`src/rtl/dx_pkg.sv`:
```
// rtl/dx_pkg.sv - shared constants, slot state type and select-width helper for dx_route
//
// Purpose:
//   Default parameter values, counter width, slot state encoding and the
//   select-width function used by dx_route and dx_slot.
// Ports: none (package).

package dx_pkg;

    localparam int DX_WIDTH_DEF = 32;
    localparam int DX_NCH_DEF   = 2;
    localparam int DX_CNT_W     = 16;

    typedef enum logic {
        SLOT_EMPTY = 1'b0,
        SLOT_FULL  = 1'b1
    } dx_slot_state_e;

    // A single channel still needs a one-bit select port, hence the floor of 1.
    function automatic int dx_sel_w(input int n);
        return (n <= 2) ? 1 : $clog2(n);
    endfunction

endpackage

```
`src/rtl/dx_slot.sv`:
```
// rtl/dx_slot.sv - one-entry output register for a single dx_route channel
//
// Purpose:
//   Holds one word for a consumer. Load, drain and hold are resolved here.
//   Data reads as zero whenever the slot is empty.
//   Optional delivery counter when DX_ROUTE_CNT_EN is defined.
// Ports:
//   clk    in   clock, rising edge
//   rst    in   synchronous active-high reset
//   load   in   an accepted word is routed to this slot this cycle
//   data   in   WIDTH  word to load
//   ready  in   consumer takes the held word
//   valid  out  slot is full
//   q      out  WIDTH  held word, zero when empty
//   cnt    out  DX_CNT_W  saturating count of delivered words (DX_ROUTE_CNT_EN only)

module dx_slot
    import dx_pkg::*;
#(
    parameter int WIDTH = DX_WIDTH_DEF
) (
    input  logic             clk,
    input  logic             rst,
    input  logic             load,
    input  logic [WIDTH-1:0] data,
    input  logic             ready,
    output logic             valid,
    output logic [WIDTH-1:0] q
`ifdef DX_ROUTE_CNT_EN
    ,
    output logic [DX_CNT_W-1:0] cnt
`endif
);

    dx_slot_state_e   state_q, state_d;
    logic [WIDTH-1:0] data_q, data_d;
    logic             drain;

    // The consumer takes the word on any cycle where the slot is full and ready is high.
    assign drain = (state_q == SLOT_FULL) && ready;

    always_ff @(posedge clk) begin
        if (rst) begin
            state_q <= SLOT_EMPTY;
            data_q  <= '0;
        end else begin
            state_q <= state_d;
            data_q  <= data_d;
        end
    end

    always_comb begin
        state_d = state_q;
        data_d  = data_q;
        case (state_q)
            SLOT_EMPTY: begin
                if (load) begin
                    state_d = SLOT_FULL;
                    data_d  = data;
                end
            end
            SLOT_FULL: begin
                // The top only asserts load when full if ready is high as well.
                // A simultaneous drain and load therefore replaces the word in place.
                if (load) begin
                    data_d = data;
                end else if (ready) begin
                    state_d = SLOT_EMPTY;
                    data_d  = '0;
                end
            end
            default: begin
                state_d = SLOT_EMPTY;
                data_d  = '0;
            end
        endcase
    end

    assign valid = (state_q == SLOT_FULL);
    assign q     = data_q;

`ifdef DX_ROUTE_CNT_EN
    always_ff @(posedge clk) begin
        if (rst) begin
            cnt <= '0;
        end else if (drain && (cnt != {DX_CNT_W{1'b1}})) begin
            cnt <= cnt + 1'b1;
        end
    end
`else
    logic unused_drain;
    assign unused_drain = drain;
`endif

endmodule

```
`src/rtl/dx_route.sv`:
```
// rtl/dx_route.sv - 1:NCH registered demultiplexer with per-channel valid/ready
//
// Purpose:
//   Steers one WIDTH-bit word to the channel named by in_sel. Each channel has
//   a one-entry dx_slot, so backpressure is per channel. Words with an
//   out-of-range select are accepted, dropped, and set a sticky sel_err.
//   Optional macro DX_ROUTE_CNT_EN adds per-channel 16-bit delivery counters
//   on xfer_cnt.
// Ports:
//   clk        in   clock, rising edge
//   rst        in   synchronous active-high reset
//   in_valid   in   source has a word
//   in_ready   out  word accepted this cycle (independent of in_valid)
//   in_data    in   WIDTH  word to route
//   in_sel     in   SEL_W  destination channel
//   out_valid  out  NCH  per-channel full flag
//   out_ready  in   NCH  per-channel consumer ready
//   out_data   out  NCH*WIDTH  channel k at [k*WIDTH +: WIDTH], zero when empty
//   sel_err    out  sticky out-of-range select flag, cleared only by rst
//   xfer_cnt   out  NCH*16  per-channel delivery counters (DX_ROUTE_CNT_EN only)

module dx_route
    import dx_pkg::*;
#(
    parameter  int WIDTH = DX_WIDTH_DEF,
    parameter  int NCH   = DX_NCH_DEF,
    localparam int SEL_W = dx_sel_w(NCH)
) (
    input  logic                 clk,
    input  logic                 rst,
    input  logic                 in_valid,
    output logic                 in_ready,
    input  logic [WIDTH-1:0]     in_data,
    input  logic [SEL_W-1:0]     in_sel,
    output logic [NCH-1:0]       out_valid,
    input  logic [NCH-1:0]       out_ready,
    output logic [NCH*WIDTH-1:0] out_data,
    output logic                 sel_err
`ifdef DX_ROUTE_CNT_EN
    ,
    output logic [NCH*DX_CNT_W-1:0] xfer_cnt
`endif
);

    logic [NCH-1:0] load;
    logic           in_range;

    // Select decode. An out-of-range select matches no channel, which leaves
    // in_ready at its default of 1 so that the word is swallowed.
    always_comb begin
        load     = '0;
        in_ready = 1'b1;
        in_range = 1'b0;
        for (int k = 0; k < NCH; k++) begin
            if (in_sel == SEL_W'(k)) begin
                in_range = 1'b1;
                in_ready = !out_valid[k] || out_ready[k];
                load[k]  = in_valid && (!out_valid[k] || out_ready[k]);
            end
        end
    end

    always_ff @(posedge clk) begin
        if (rst) begin
            sel_err <= 1'b0;
        end else if (in_valid && !in_range) begin
            sel_err <= 1'b1;
        end
    end

    for (genvar g = 0; g < NCH; g++) begin : g_slot
        dx_slot #(
            .WIDTH (WIDTH)
        ) u_slot (
            .clk   (clk),
            .rst   (rst),
            .load  (load[g]),
            .data  (in_data),
            .ready (out_ready[g]),
            .valid (out_valid[g]),
            .q     (out_data[g*WIDTH +: WIDTH])
`ifdef DX_ROUTE_CNT_EN
            ,
            .cnt   (xfer_cnt[g*DX_CNT_W +: DX_CNT_W])
`endif
        );
    end

endmodule

```
`config.mk`:
```
export PLATFORM = asap7
export DESIGN_NAME = dx_route
export DESIGN_NICKNAME = d
export VERILOG_FILES = /design/src/rtl/dx_pkg.sv /design/src/rtl/dx_slot.sv /design/src/rtl/dx_route.sv
export SDC_FILE = /design/constraint.sdc
export NUM_CORES = 1
export LEC_CHECK = 0
export ABC_AREA = 1
export BUFFER_PORTS_ARGS = -buffer_cell BUFx2_ASAP7_75t_R
export CAP_MARGIN = 20
export CORE_MARGIN = 1
export CORE_UTILIZATION = 55
export CORNER = BC
export CTS_CLUSTER_SIZE = 28
export DETAILED_ROUTE_END_ITERATION = 10
export GPL_ROUTABILITY_DRIVEN = 0
export HOLD_SLACK_MARGIN = 12.0
export PLACE_DENSITY_LB_ADDON = 0.08
export SETUP_SLACK_MARGIN = 20.0
export SLEW_MARGIN = 20
export SYNTH_ARGS = -nofsm -noshare
export SYNTH_HDL_FRONTEND = slang
export SYNTH_SLANG_ARGS = --single-unit
```
`constraint.sdc`:
```
# times in ps, capacitances in fF
create_clock -name clk -period 240 [get_ports clk]
set_input_delay 12 -clock clk [delete_from_list [all_inputs] [get_ports clk]]
set_output_delay 12 -clock clk [all_outputs]
set_load 5 [all_outputs]
```
Word level (Yosys, flattened, before mapping)

Cells that the tools add are included.
W data, S select, Z words.

Equal/unequal tests: 4
Multiplexer cells: 19
Bitwise gates (word level): 2
Reduce and logical (&&, ||, !) cells: 8

Operators with widths:

| operator             | number |
|---|---|
| $mux W32             | 6 |
| $pmux W32 S2         | 2 |
| $mux W1              | 9 |
| $ne A3 B2 Y1 const B | 2 |
| $ne A2 B1 Y1 const B | 2 |
| $pmux W1 S2          | 2 |
| $reduce_and A2 Y1    | 2 |
| $logic_and A1 B1 Y1  | 2 |
| $logic_not A1 Y1     | 2 |
| $logic_or A1 B1 Y1   | 2 |
| $not A1 Y1           | 2 |

Flip-flop bits (word level): 66
Output and inout port bits: 68
Word-level logic and storage cells: 37

Logic depth before layout (Yosys ltp)

Gate-level depths: netlist (run 1).

Depth after elaboration: 6
Gate-level depth with buffers: 6

By module

A second synthesis (run 1) with hierarchy kept.

Cell total of the unflattened synthesis: 365
Area, all modules: 44.396 um^2

By module, submodules not included:

| module   | times used | cells each | area an instance (um^2) | seq. area each (um^2) |
|---|---|---|---|---|
| dx_slot  | 2          | 177        | 21.797                  | 9.623 |
| dx_route | 1          | 11         | 0.802                   | 0.000 |

Least setup slack after synthesis (run 1)

Ideal clock, no wire load.

Path type: flip-flop to flip-flop
Start point: reg g_slot[1].u_slot.state_q
End point: reg g_slot[1].u_slot.data_q[10]
Arrival: 136.9 ps
Data required time: 228.4 ps
Setup slack: 91.4 ps
Stages on the path, launching flop included: 6
Buffers on the path: 1
Cells stage by stage: DFFHQNx1 > OAI21x1 > NOR2x2 > BUFx6f > NAND2x1 > AOI21x1

Word-level cells in the longest chain between the ends: 6
Elaborated cells on any way between the ends: 10
Those cells by class: eq/ne (2); mux (3); bitwise (1); reduce/logical (4)

RTL lines:

| item                                                     | line           | text |
|---|---|---|
| start, declared                                          | dx_slot.sv:35  | `dx_slot_state_e state_q, state_d;` |
| start signal, assigned                                   | dx_slot.sv:47  | `state_q <= state_d;` |
| $logic_not A1 Y1                                         | dx_route.sv:58 | `load[k] = in_valid && (!out_valid[k] \|\| out_ready[k]);` |
| $logic_or A1 B1 Y1                                       | dx_route.sv:58 |  |
| $logic_and A1 B1 Y1                                      | dx_route.sv:58 |  |
| $mux W1                                                  | dx_route.sv:55 | `if (in_sel == SEL_W'(k)) begin` |
| $mux W32, or another cell as far along                   | dx_slot.sv:65  | `if (load) begin` |
| $pmux W32 S2 / $reduce_and A2 Y1 (equally long branches) | n/a            |  |
| end signal, assigned                                     | dx_slot.sv:48  | `data_q <= data_d;` |
| end, declared                                            | dx_slot.sv:36  | `logic [WIDTH-1:0] data_q, data_d;` |

Several ways; a longest one is shown, not always the timed one.
A chain may end at the register's enable or synchronous reset.

Worst setup path after layout (run 1)

Start point: reg g_slot[1].u_slot.state_q
End point: reg g_slot[1].u_slot.data_q[28]

Same word-level chain as after synthesis.

==> parameters.txt, run 1 <==
Parameter                              Value

Run status
  Result of the run ... finished, final reports clean

Worst setup path
  Stage delay of the slowest cell on the critical path ... ~58 ps
  Endpoint of the worst-slack reg-to-reg timing path ... g_slot[1].u_slot.q[28]
  Worst Setup Path Type ... reg2reg
  Critical path arrival ... approximately 250 ps
  Worst path buffer plus inverter count ... 3
  Kind of end point of the critical path ... register
  List of cells traversed by the critical path ... OAI21x1 > NOR2x2 > BUFx6f > NAND2x1 > BUFx2 > AOI21x1 > BUFx2
  Max FO, Critical Path ... 16
  Worst path most repeated cell ... BUFx2_ASAP7_75t_R
  Launch point of the worst reg-to-reg path ... g_slot[1].u_slot.valid
  Crit-path slowest cell ... DFFHQNx1_ASAP7_75t_R
  Worst setup SP type ... register
  Cell depth of the worst flop-to-flop path ... 7
  Crit-path leading delay family ... buffers and inverters
  CP Data Required Time ... 287 ps
  R2R setup slack ... between 40 and 50 ps

Timing
  Fin Setup TNS ... 0 ps
  Highest attainable clock frequency ... between 5000 and 6000 MHz
  Min cycle time layout ... 199.9 ps
  Final critical-path share of the clock period ... 0.8331
  Pin slew with the least headroom to its limit ... 113.3 ps
  Number of pins exceeding their max-slew limit in the final report ... 0
  Final clock skew ... 2.202 ps
  Worst hold slack across all endpoints ... between 10 and 15 ps
  Relative max-transition margin ... 0.6459
  Unrepaired setup endpoints after global routing ... false
  Number of setup violations in the final report ... 0
  Count of final hold-check violations ... 0

Synth
  Warnings from Yosys ... 1
  Synthesized area per cell ... about 0.13 um^2
  Sequential cell area fraction in the yosys report ... 0.4047
  Post-synth net total ... 406
  Gate count after technology mapping ... 368
  Post-synthesis register bit count ... 66
  Synthesized area ... 47.56 um^2
  Number of distinct standard cells referenced by the synthesized netlist ... 17

Pwr
  Net switching power ... around 0.00030 W
  Gate power share ... 0.245
  Share of total power consumed by net switching ... 0.3001
  Clock power share ... 0.307
  Proportion of power drawn by flip-flops and latches ... 0.448
  Total power after layout ... 0.0009920 W
  Worst vdd ir ... 4683 uV
  Internal power ... 0.0006942 W
  Pwr dens ... 14,620 nW/um^2
  Static leakage ... 42.73 nW

Global route
  Largest net degree at the start of global routing ... 24
  GRT Util Overall ... 0.1025
  Vias in the first global route ... 3,860
  Residual overflow from global routing ... 0
  First-pass GRT wire length ... 1.670 mm

Floorplan
  Width of the die ... 11.30 um
  Core Area ... 84.77 um^2
  Effective utilization at floorplan ... 0.5611
  Height of the die ... 11.30 um
  Die area ... ~130 um^2
  Top-Level Pins ... 106
  Std cell rows ... 34

Clock network
  Clock slew at the register clock pins of the worst setup and hold paths ... 22 ps
  Total CTS buffers ... 9
  Later-pin clock latency in the skew report ... ~44 ps
  Number of setup buffers added after CTS ... 0
  Clk sink count ... 66
  CTS tree ... done
  Count of hold buffers inserted by post-cts repair ... between 100 and 150
  CTS H-tree lvls ... 3
  Maximum count of clock buffers along a single path ... 2
  Clock root buffer master ... BUFx2_ASAP7_75t_R
  Post-cts gate resize count ... 0

Worst hold path
  Classification of the worst-slack hold path ... in2reg
  Worst hold path depth ... 4
  Launch point of the worst hold path ... in_valid
  Endpoint of the worst hold-timing path ... g_slot[1].u_slot.q[27]

Detailed routing
  Detail-routed via count per cell ... around 5.7
  Total number of vias ... 3,924
  Final WL ... 1.060 mm
  Post-detailed-route DRC marker count ... 0
  Detailed-routing wirelength on M2 ... 390 um
  M3 wire len ... 521 um
  Drt pass-1 iters ... 3
  Total M4 wirelength after detailed routing ... ~96 um
  Remaining antenna violation count after routing ... 0
  Number of violations reported at the end of detailed-routing iteration 0 ... 90
  Routed wirelength normalized by instance count ... 1.552 um

Placement
  Detailed placement HPWL ... 667.7 um
  Number of buffers added on ports ... 104
  Cell total after placement ... roughly 530

Flow run
  Max-Cap Viols ... 0

Final layout
  Final instance count without filler cells ... 683
  Count of filler cells inserted in the layout ... 394
  Antenna fix cells ... 0
  Net count of the finished layout ... 648
  Fraction of final layout cells with drive strength greater than 1 ... 0.4569
  Utilization after layout ... 0.8005
  Syn-to-layout area delta ... 42.67%
==> stage by stage <==
step	setup WS (ps)	cell area [um^2]
3_5_place_dp	58.28	55.89
6_report	40.05	67.86
5_1_grt	32.38	67.86
2_1_floorplan	91.43	47.56
4_1_cts	41.15	65.52
3_3_place_gp	60.67	55.89
==> flip-flops by register name, summed over array words and instances, names as in the netlist <==
register,count
g_slot.u_slot.q,64
g_slot.u_slot.valid,2
==> worst max path at each step <==
stage	start	endpoint	slack, ps	cells after the start
after global placement	g_slot[1].u_slot.valid	g_slot[1].u_slot.q[2]	61	5
after global routing	g_slot[1].u_slot.valid	g_slot[1].u_slot.q[29]	32	7
after CTS	g_slot[1].u_slot.valid	g_slot[1].u_slot.q[29]	41	7
final	g_slot[1].u_slot.valid	g_slot[1].u_slot.q[28]	40	7
after floorplan	g_slot[1].u_slot.valid	g_slot[1].u_slot.q[10]	91	5
after detailed placement	g_slot[1].u_slot.valid	g_slot[1].u_slot.q[2]	58	5
==> layout by cell type, fill, tap and decap left out <==
cell / count
BUFx2_ASAP7_75t_R: 257
NAND2x1_ASAP7_75t_R: 96
INVx1_ASAP7_75t_R: 67
AOI21x1_ASAP7_75t_R: 66
DFFHQNx1_ASAP7_75t_R: 66
NAND3x1_ASAP7_75t_R: 32
BUFx3_ASAP7_75t_R: 10
NOR2x1_ASAP7_75t_R: 3
BUFx12_ASAP7_75t_R: 3
BUFx6f_ASAP7_75t_R: 3
INVx2_ASAP7_75t_R: 2
OAI21x1_ASAP7_75t_R: 2
OA21x2_ASAP7_75t_R: 2
NOR3x1_ASAP7_75t_R: 1
NOR2x2_ASAP7_75t_R: 1
NAND3x2_ASAP7_75t_R: 1
NAND2x2_ASAP7_75t_R: 1
TIELOx1_ASAP7_75t_R: 1
BUFx4f_ASAP7_75t_R: 1
==> synth_stat cells <==
library cell          number  area (um^2)
OA21x2_ASAP7_75t_R         2       0.2041
NAND3x1_ASAP7_75t_R       32        5.132
AOI21x1_ASAP7_75t_R       66        7.698
NAND2x2_ASAP7_75t_R        1       0.1458
INVx1_ASAP7_75t_R         67        2.931
DFFHQNx1_ASAP7_75t_R      66        19.25
OAI21x1_ASAP7_75t_R        2       0.2333
NOR2x2_ASAP7_75t_R         1       0.1458
BUFx3_ASAP7_75t_R         10       0.8748
INVx2_ASAP7_75t_R          2       0.1166
NOR3x1_ASAP7_75t_R         1       0.1604
NAND3x2_ASAP7_75t_R        1       0.2916
NAND2x1_ASAP7_75t_R       96        8.398
NOR2x1_ASAP7_75t_R         3       0.2624
BUFx2_ASAP7_75t_R         11       0.8019
TIELOx1_ASAP7_75t_R        1      0.04374
BUFx6f_ASAP7_75t_R         6       0.8748
==> worst register-to-register path, delay by kind of cell, from the launching register on <==
kind / cells / stage delay (ps)
flip-flops: 1 / 58
AND/OR/NAND/NOR: 2 / 47
buffers and inverters: 3 / 63
AO/OA/AOI/OAI: 2 / 34
==> cell type report <==
cell class | instances | area, um^2 | share of cell area
Timing Repair Buffer | 258 | 19.17 | 0.2826
Inverter | 69 | 3.047 | 0.04491
Sequential cell | 66 | 19.25 | 0.2836
Tap cell | 68 | 1.983 | 0.02922
Clock buffer | 16 | 1.691 | 0.02492
Multi-Input combinational cell | 205 | 22.67 | 0.3341
Tie cell | 1 | 0.04374 | 0.0006446
==> power by group through the flow <==
stage	logic, W	registers [W]	clock network, W
final	0.000243	0.000444	0.000305
after CTS	0.000231	0.000444	0.000305
after detailed placement	0.000195	0.000461	0
after global placement	0.000194	0.000460	0
after global routing	0.000253	0.000445	0.000318
after floorplan	0.000146	0.000460	0
==> layer usage <==
| metal | track usage | share of wire |
|---|---|---|
| M5 | 0.03954 | 0.049 |
| M7 | 0 | 0 |
| M3 | 0.2061 | 0.49 |
| M2 | 0.2110 | 0.37 |
| M4 | 0.04553 | 0.091 |
| M6 | 0 | 0 |
==> cell families after synthesis <==
logic type             Yosys count  synth area share
and+or+nand+nor                135            0.3056
buffers and inverters           96            0.1177
AOI/OAI and AO/OA               70            0.1711
DFF                             66            0.4047
other                            1         0.0009197
No activity file was read; power rests on OpenSTA's default activity.
==> run 2, diff against run 1 <==
--- a/config.mk
+++ b/config.mk
@@ -9,7 +9,7 @@
 export BUFFER_PORTS_ARGS = -buffer_cell BUFx2_ASAP7_75t_R
 export CAP_MARGIN = 20
 export CORE_MARGIN = 1
-export CORE_UTILIZATION = 55
+export CORE_UTILIZATION = 48
 export CORNER = BC
 export CTS_CLUSTER_SIZE = 28
 export DETAILED_ROUTE_END_ITERATION = 10
==> constraint.sdc (replaced) <==
# times in ps, capacitances in fF
create_clock -name clk -period 180 [get_ports clk]
set_input_delay 9 -clock clk [delete_from_list [all_inputs] [get_ports clk]]
set_output_delay 9 -clock clk [all_outputs]
set_load 5 [all_outputs]
==> parameters.txt, run 2 (same netlist as run 1, synthesis figures left out) <==
Parameter                              Value

Run status
  Result of the run ... finished, final reports clean

Pwr
  Pwr dens ... 20,220 nW/um^2 (+38%)
  Static leakage ... 45.38 nW (+6.2%)
  Worst vdd ir ... 7086 uV (+51%)

Final layout
  Flip-flop count of the largest register, all copies and words added ... 64 (unchanged)
  Commonest cells after routing, fill and taps aside ... 257 x BUFx2_ASAP7_75t_R, 96 x NAND2x1_ASAP7_75t_R, 67 x INVx1_ASAP7_75t_R
  Fraction of final layout cells with drive strength greater than 1 ... 0.4697 (+0.01283)
  Most common cell after layout, fill and taps aside ... BUFx2_ASAP7_75t_R
  Count of filler cells inserted in the layout ... 514 (+30%)
  Syn-to-layout area delta ... 47.21%
  Net count of the finished layout ... 661 (+2.0%)
  Antenna fix cells ... 0 (unchanged)
  Final standard cell area without fillers ... 70.01 um^2 (+3.2%)

Timing
  Pin slew with the least headroom to its limit ... 53.14 ps (-60.17 ps)
  Number of pins exceeding their max-slew limit in the final report ... 0 (unchanged)
  Highest attainable clock frequency ... 6424 MHz (+28%)
  Relative max-transition margin ... 0.8339 (+0.1880)
  Min cycle time layout ... 155.7 ps (-44.28 ps)
  Worst hold slack across all endpoints ... 14.08 ps (+3.497 ps)
  Final critical-path share of the clock period ... 0.8648 (+0.03169)
  Worst path setup slack after routing ... 24.34 ps (-15.72 ps)
  Final clock skew ... 3.309 ps (+1.107 ps)
  Unrepaired setup endpoints after global routing ... true
  Number of setup violations in the final report ... 0 (unchanged)
  Count of final hold-check violations ... 0 (unchanged)
  Fin Setup TNS ... 0 ps (unchanged)

Worst setup path
  Crit-path leading delay family ... buffers and inverters
  Kind of end point of the critical path ... register
  Worst path buffer plus inverter count ... 3 (unchanged)
  Critical path arrival ... 191 ps (-56 ps)
  Worst Setup Path Type ... reg2reg
  Worst path most repeated cell ... AOI21x1_ASAP7_75t_R
  Stage delay of the slowest cell on the critical path ... 43 ps (-15 ps)
  Worst setup SP type ... register
  List of cells traversed by the critical path ... BUFx3 > INVx2 > AOI21x1 > AOI21x1 > BUFx6f > NAND2x1 > AOI21x1
  Crit-path slowest cell ... DFFHQNx1_ASAP7_75t_R
  Max FO, Critical Path ... 23 (+7)
  CP Data Required Time ... 215 ps (-72 ps)

Floorplan
  Effective utilization at floorplan ... 0.4951 (-0.06592)
  Top-Level Pins ... 106 (unchanged)
  Std cell rows ... 36 (+5.9%)
  Core Area ... 96.05 um^2 (+13%)
  Width of the die ... 11.95 um (+5.8%)
  Height of the die ... 11.95 um (+5.8%)
  Die area ... 142.9 um^2 (+12%)

Detailed routing
  Remaining antenna violation count after routing ... 0 (unchanged)
  Final WL ... 1.046 mm (-1.3%)
  Detail-routed via count per cell ... 5.546 (-3.5%)
  Number of violations reported at the end of detailed-routing iteration 0 ... 44 (-51%)
  Detailed-routing wirelength on M2 ... 384 um (-1.5%)
  Routed wirelength normalized by instance count ... 1.494 um (-3.7%)
  M3 wire len ... 514 um (-1.3%)
  Drt pass-1 iters ... 3 (unchanged)
  Total M4 wirelength after detailed routing ... 88 um (-8.3%)
  Post-detailed-route DRC marker count ... 0 (unchanged)
  Total number of vias ... 3,882 (-1.1%)

Placement
  Detailed placement HPWL ... 672.2 um (+0.67%)
  Number of buffers added on ports ... 104 (unchanged)
  Placed cell areas ... 56.47 um^2 (+1.0%)
  Setup slack at placement ... 19.85 ps (-38.43 ps)

Global route
  GRT Util Overall ... 0.09274 (-0.009708)
  Residual overflow from global routing ... 0 (unchanged)
  First-pass GRT wire length ... 1.668 mm (-0.12%)
  Vias in the first global route ... 3,862 (+0.052%)
  Largest net degree at the start of global routing ... 25 (+4.2%)

Flow run
  Max-Cap Viols ... 0 (unchanged)

Clock network
  Total CTS buffers ... 9 (unchanged)
  Clock root buffer master ... BUFx2_ASAP7_75t_R
  CTS H-tree lvls ... 3 (unchanged)
  CTS tree ... done
  Later-pin clock latency in the skew report ... 46 ps (+2 ps)
  Clock slew at the register clock pins of the worst setup and hold paths ... 25 ps (+3 ps)
  Clk sink count ... 66 (unchanged)
  Maximum count of clock buffers along a single path ... 2 (unchanged)

Worst hold path
  Classification of the worst-slack hold path ... in2reg
## run 2: worst paths after layout
check	startpoint	end	slack, ps	depth (start not counted)
setup reg to reg	g_slot[0].u_slot.valid	g_slot[0].u_slot.q[2]	24	7
hold reg to reg	g_slot[0].u_slot.q[8]	g_slot[0].u_slot.q[8]	49	3
hold / removal	in_sel	g_slot[1].u_slot.q[25]	14	5
setup / recovery	g_slot[0].u_slot.valid	g_slot[0].u_slot.q[2]	24	7
## run 2: stage by stage
step	power, W	util	std cells
after floorplan	0.0008081	-	368
after global placement	0.0008759	0.5879	532
after detailed placement	0.0008769	0.5879	532
after CTS	0.001400	0.6969	662
after global routing	0.001454	0.7289	700
final	0.001416	0.7289	700
## run 2: cell type report
class	count	area (um^2)	share of cell area
multi-input combinational	205	22.67	0.3238
timing repair buffer	271	20.79	0.2970
sequential	66	19.26	0.2751
inverter	69	3.047	0.04352
tap	72	2.100	0.02999
clock buffer	15	2.027	0.02895
clock inverter	1	0.07290	0.001041
tie	1	0.04374	0.0006247
## run 2: worst min-delay path: stages
cell	delay (ps)
BUFx2_ASAP7_75t_R	18
NAND3x2_ASAP7_75t_R	11
BUFx12f_ASAP7_75t_R	16
NAND3x1_ASAP7_75t_R	11
AOI21x1_ASAP7_75t_R	7
## run 2: repair_timing
| item | 4_1_cts | 5_1_grt |
|---|---|---|
| pin swaps | 0 | 2 |
| gates resized for setup | 1 | 7 |
| hold buffers | 111 | 34 |
| setup endpoints to repair | 23 | 19 |
| hold endpoints to repair | 66 | 63 |
| setup buffers | 3 | 4 |
## run 2: power by group
group	switching, W	total (W)	internal (W)	leakage (nW)
logic	0.000196	0.000335	0.000139	32.8
clock network	0.000208	0.000490	0.000281	1.76
registers	0.00000741	0.000591	0.000584	10.8
total	0.000412	0.00142	0.00100	45.4
## run 2: metal layers
| metal | GRT usage | part of all wire |
|---|---|---|
| M6 | 0 | 0 |
| M2 | 0.1805 | 0.37 |
| M5 | 0.04467 | 0.057 |
| M3 | 0.1920 | 0.49 |
| M4 | 0.03710 | 0.084 |
| M7 | 0 | 0 |
==> run 3, diff against run 2 <==
--- a/config.mk
+++ b/config.mk
@@ -16,7 +16,7 @@
 export GPL_ROUTABILITY_DRIVEN = 0
 export HOLD_SLACK_MARGIN = 12.0
 export PLACE_DENSITY_LB_ADDON = 0.08
-export SETUP_SLACK_MARGIN = 20.0
+export SETUP_SLACK_MARGIN = 50.0
 export SLEW_MARGIN = 20
 export SYNTH_ARGS = -nofsm -noshare
 export SYNTH_HDL_FRONTEND = slang
==> parameters.txt, run 3 (same netlist as run 1, synthesis figures left out) <==
Parameter                              Value

Run status
  Result of the run ... finished, final reports clean

Clock network
  Clock root buffer master ... BUFx2_ASAP7_75t_R
  Later-pin clock latency in the skew report ... 44 ps (-2 ps)
  Total CTS buffers ... 9 (unchanged)
  Clock slew at the register clock pins of the worst setup and hold paths ... 23 ps (-2 ps)
  Maximum count of clock buffers along a single path ... 2 (unchanged)
  CTS H-tree lvls ... 3 (unchanged)
  Clk sink count ... 66 (unchanged)
  CTS tree ... done

Pwr
  Worst vdd ir ... 6710 uV (-5.3%)
  Pwr dens ... 17,840 nW/um^2 (-12%)
  Net switching power ... 0.0003997 W (-2.9%)
  Gate power share ... 0.289 (+0.052)
  Proportion of power drawn by flip-flops and latches ... 0.470 (+0.053)
  Internal power ... 0.0008593 W (-14%)
  Share of total power consumed by net switching ... 0.3175 (+0.02659)
  Clock power share ... 0.241 (-0.105)
  Static leakage ... 47.23 nW (+4.1%)

Timing
  Relative max-transition margin ... 0.7008 (-0.1331)
  Pin slew with the least headroom to its limit ... 95.75 ps (+42.61 ps)
  Number of setup violations in the final report ... 0 (unchanged)
  Min cycle time layout ... 155.7 ps (-0.001800 ps)
  Fin Setup TNS ... 0 ps (unchanged)
  Count of final hold-check violations ... 0 (unchanged)
  Final critical-path share of the clock period ... 0.8648 (about the same)
  Highest attainable clock frequency ... 6424 MHz (about the same)
  Unrepaired setup endpoints after global routing ... true
  Final clock skew ... 3.157 ps (-0.1528 ps)
  Worst path setup slack after routing ... 24.34 ps (+0.001800 ps)
  Number of pins exceeding their max-slew limit in the final report ... 0 (unchanged)

Final layout
  Antenna fix cells ... 0 (unchanged)
  Utilization after layout ... 0.7345 (+0.005616)
  Fraction of final layout cells with drive strength greater than 1 ... 0.5042 (+0.03450)
  Most common cell after layout, fill and taps aside ... BUFx2_ASAP7_75t_R
  Net count of the finished layout ... 626 (-5.3%)
  Count of filler cells inserted in the layout ... 488 (-5.1%)
  Area occupied by registers ... 19.26 um^2 (unchanged)
  Multi-input gate area in the final layout ... 25.08 um^2 (+11%)
  Commonest cells after routing, fill and taps aside ... 192 x BUFx2_ASAP7_75t_R, 66 x INVx1_ASAP7_75t_R, 66 x AOI21x1_ASAP7_75t_R
  Flip-flop count of the largest register, all copies and words added ... 64 (unchanged)
  Syn-to-layout area delta ... 48.34%

Floorplan
  Top-Level Pins ... 106 (unchanged)
  Height of the die ... 11.95 um (unchanged)
  Die area ... 142.9 um^2 (unchanged)
  Std cell rows ... 36 (unchanged)
  Effective utilization at floorplan ... 0.4951 (unchanged)
  Core Area ... 96.05 um^2 (unchanged)
  Width of the die ... 11.95 um (unchanged)

Flow run
  Max-Cap Viols ... 0 (unchanged)

Placement
  Number of buffers added on ports ... 104 (unchanged)
  Setup slack at placement ... 23.80 ps (+3.951 ps)
  Detailed placement HPWL ... 661.9 um (-1.5%)

Global route
  Residual overflow from global routing ... 0 (unchanged)
  First-pass GRT wire length ... 1.717 mm (+2.9%)
  Vias in the first global route ... 3,798 (-1.7%)
  Largest net degree at the start of global routing ... 28 (+12%)
  GRT Util Overall ... 0.09641 (+0.003661)

Worst setup path
  Worst setup SP type ... register
  Critical path arrival ... 188 ps (-3 ps)
  Launch point of the worst reg-to-reg path ... g_slot[0].u_slot.valid
  Max FO, Critical Path ... 21 (-8.7%)
  Worst Setup Path Type ... reg2reg
  CP Data Required Time ... 212 ps (-3 ps)
  Worst setup path start ... g_slot[0].u_slot.valid
  Kind of end point of the critical path ... register

Detailed routing
  Routed wirelength normalized by instance count ... 1.641 um (+9.8%)
  Post-detailed-route DRC marker count ... 0 (unchanged)
  Remaining antenna violation count after routing ... 0 (unchanged)
  Drt pass-1 iters ... 4 (+1)
  Total number of vias ... 3,775 (-2.8%)
  Detail-routed via count per cell ... 5.711 (+3.0%)
  Number of violations reported at the end of detailed-routing iteration 0 ... 57 (+30%)
  Final WL ... 1.085 mm (+3.7%)

Worst hold path
  Classification of the worst-slack hold path ... in2reg
  Launch point of the worst hold path ... in_data[28]
run 3: cell count changes in the layout (fill, tap and decap cells not counted), sizes merged:
cell	delta
INV	-1
BUF	-38
run 3: repair_timing:
action / 4_1_cts / 5_1_grt
setup buffers: 6 / 2
endpoints found under the hold margin: 66 / 3
resized for setup: 40 / 63
hold buffers: 103 / 3
pin swaps: 7 / 28
endpoints found under the setup margin: 69 / 94
gates cloned: 5 / 1
run 3: layout make-up:
| class | instances | share of cell area |
|---|---|---|
| multi-input cells | 205 | 0.3554 |
| repair buffers | 236 | 0.2819 |
| flip-flops and latches | 66 | 0.2730 |
| inverters | 69 | 0.04402 |
| well taps | 72 | 0.02976 |
| clock buffers | 12 | 0.01529 |
| tie cells | 1 | 0.0006200 |
run 3: final timing paths:
check                           slack [ps]                endpoint  cells after the start
worst max-delay path                    24  g_slot[0].u_slot.q[22]                      6
worst min-delay path                    14  g_slot[1].u_slot.q[28]                      6
worst max register to register          24  g_slot[0].u_slot.q[22]                      6
worst min register to register          49   g_slot[0].u_slot.q[1]                      3
run 3: routing by layer:
metal	up-vias	global-route usage	part of all wire	wire, um
M1	1547	-	-	-
M2	1970	0.1884	0.36	388
M3	192	0.2008	0.50	538
M4	66	0.04285	0.091	99
M5	0	0.03990	0.054	59
M6	0	0	0	0
M7	-	0	0	0
run 3: power by group through the flow:
stage / Sequential (W) / Combinational, W / Clock, W
floorplan: 0.000614 / 0.000199 / 0
global placement: 0.000614 / 0.000264 / 0
detailed placement: 0.000614 / 0.000265 / 0
CTS: 0.000591 / 0.000341 / 0.000308
global route: 0.000592 / 0.000378 / 0.000324
finish: 0.000591 / 0.000364 / 0.000303
run 3: worst max-delay path, stage by stage (launching register included):
cell and delay (ps):
DFFHQNx1_ASAP7_75t_R 45, NOR2x1_ASAP7_75t_R 17, BUFx6f_ASAP7_75t_R 17, NOR3x2_ASAP7_75t_R 13
BUFx12f_ASAP7_75t_R 19, NAND2x1_ASAP7_75t_R 12, AOI21x1_ASAP7_75t_R 9
run 3: through the flow:
step	cells	hold WS, ps	area (um^2)	total power, W
final	661	13.65	70.55	0.001259
after global placement	529	29.42	56.59	0.0008783
after CTS	655	12.11	67.97	0.001240
after detailed placement	529	29.50	56.59	0.0008793
after global routing	661	12.04	70.55	0.001294
after floorplan	368	12.12	48.26	0.0008130
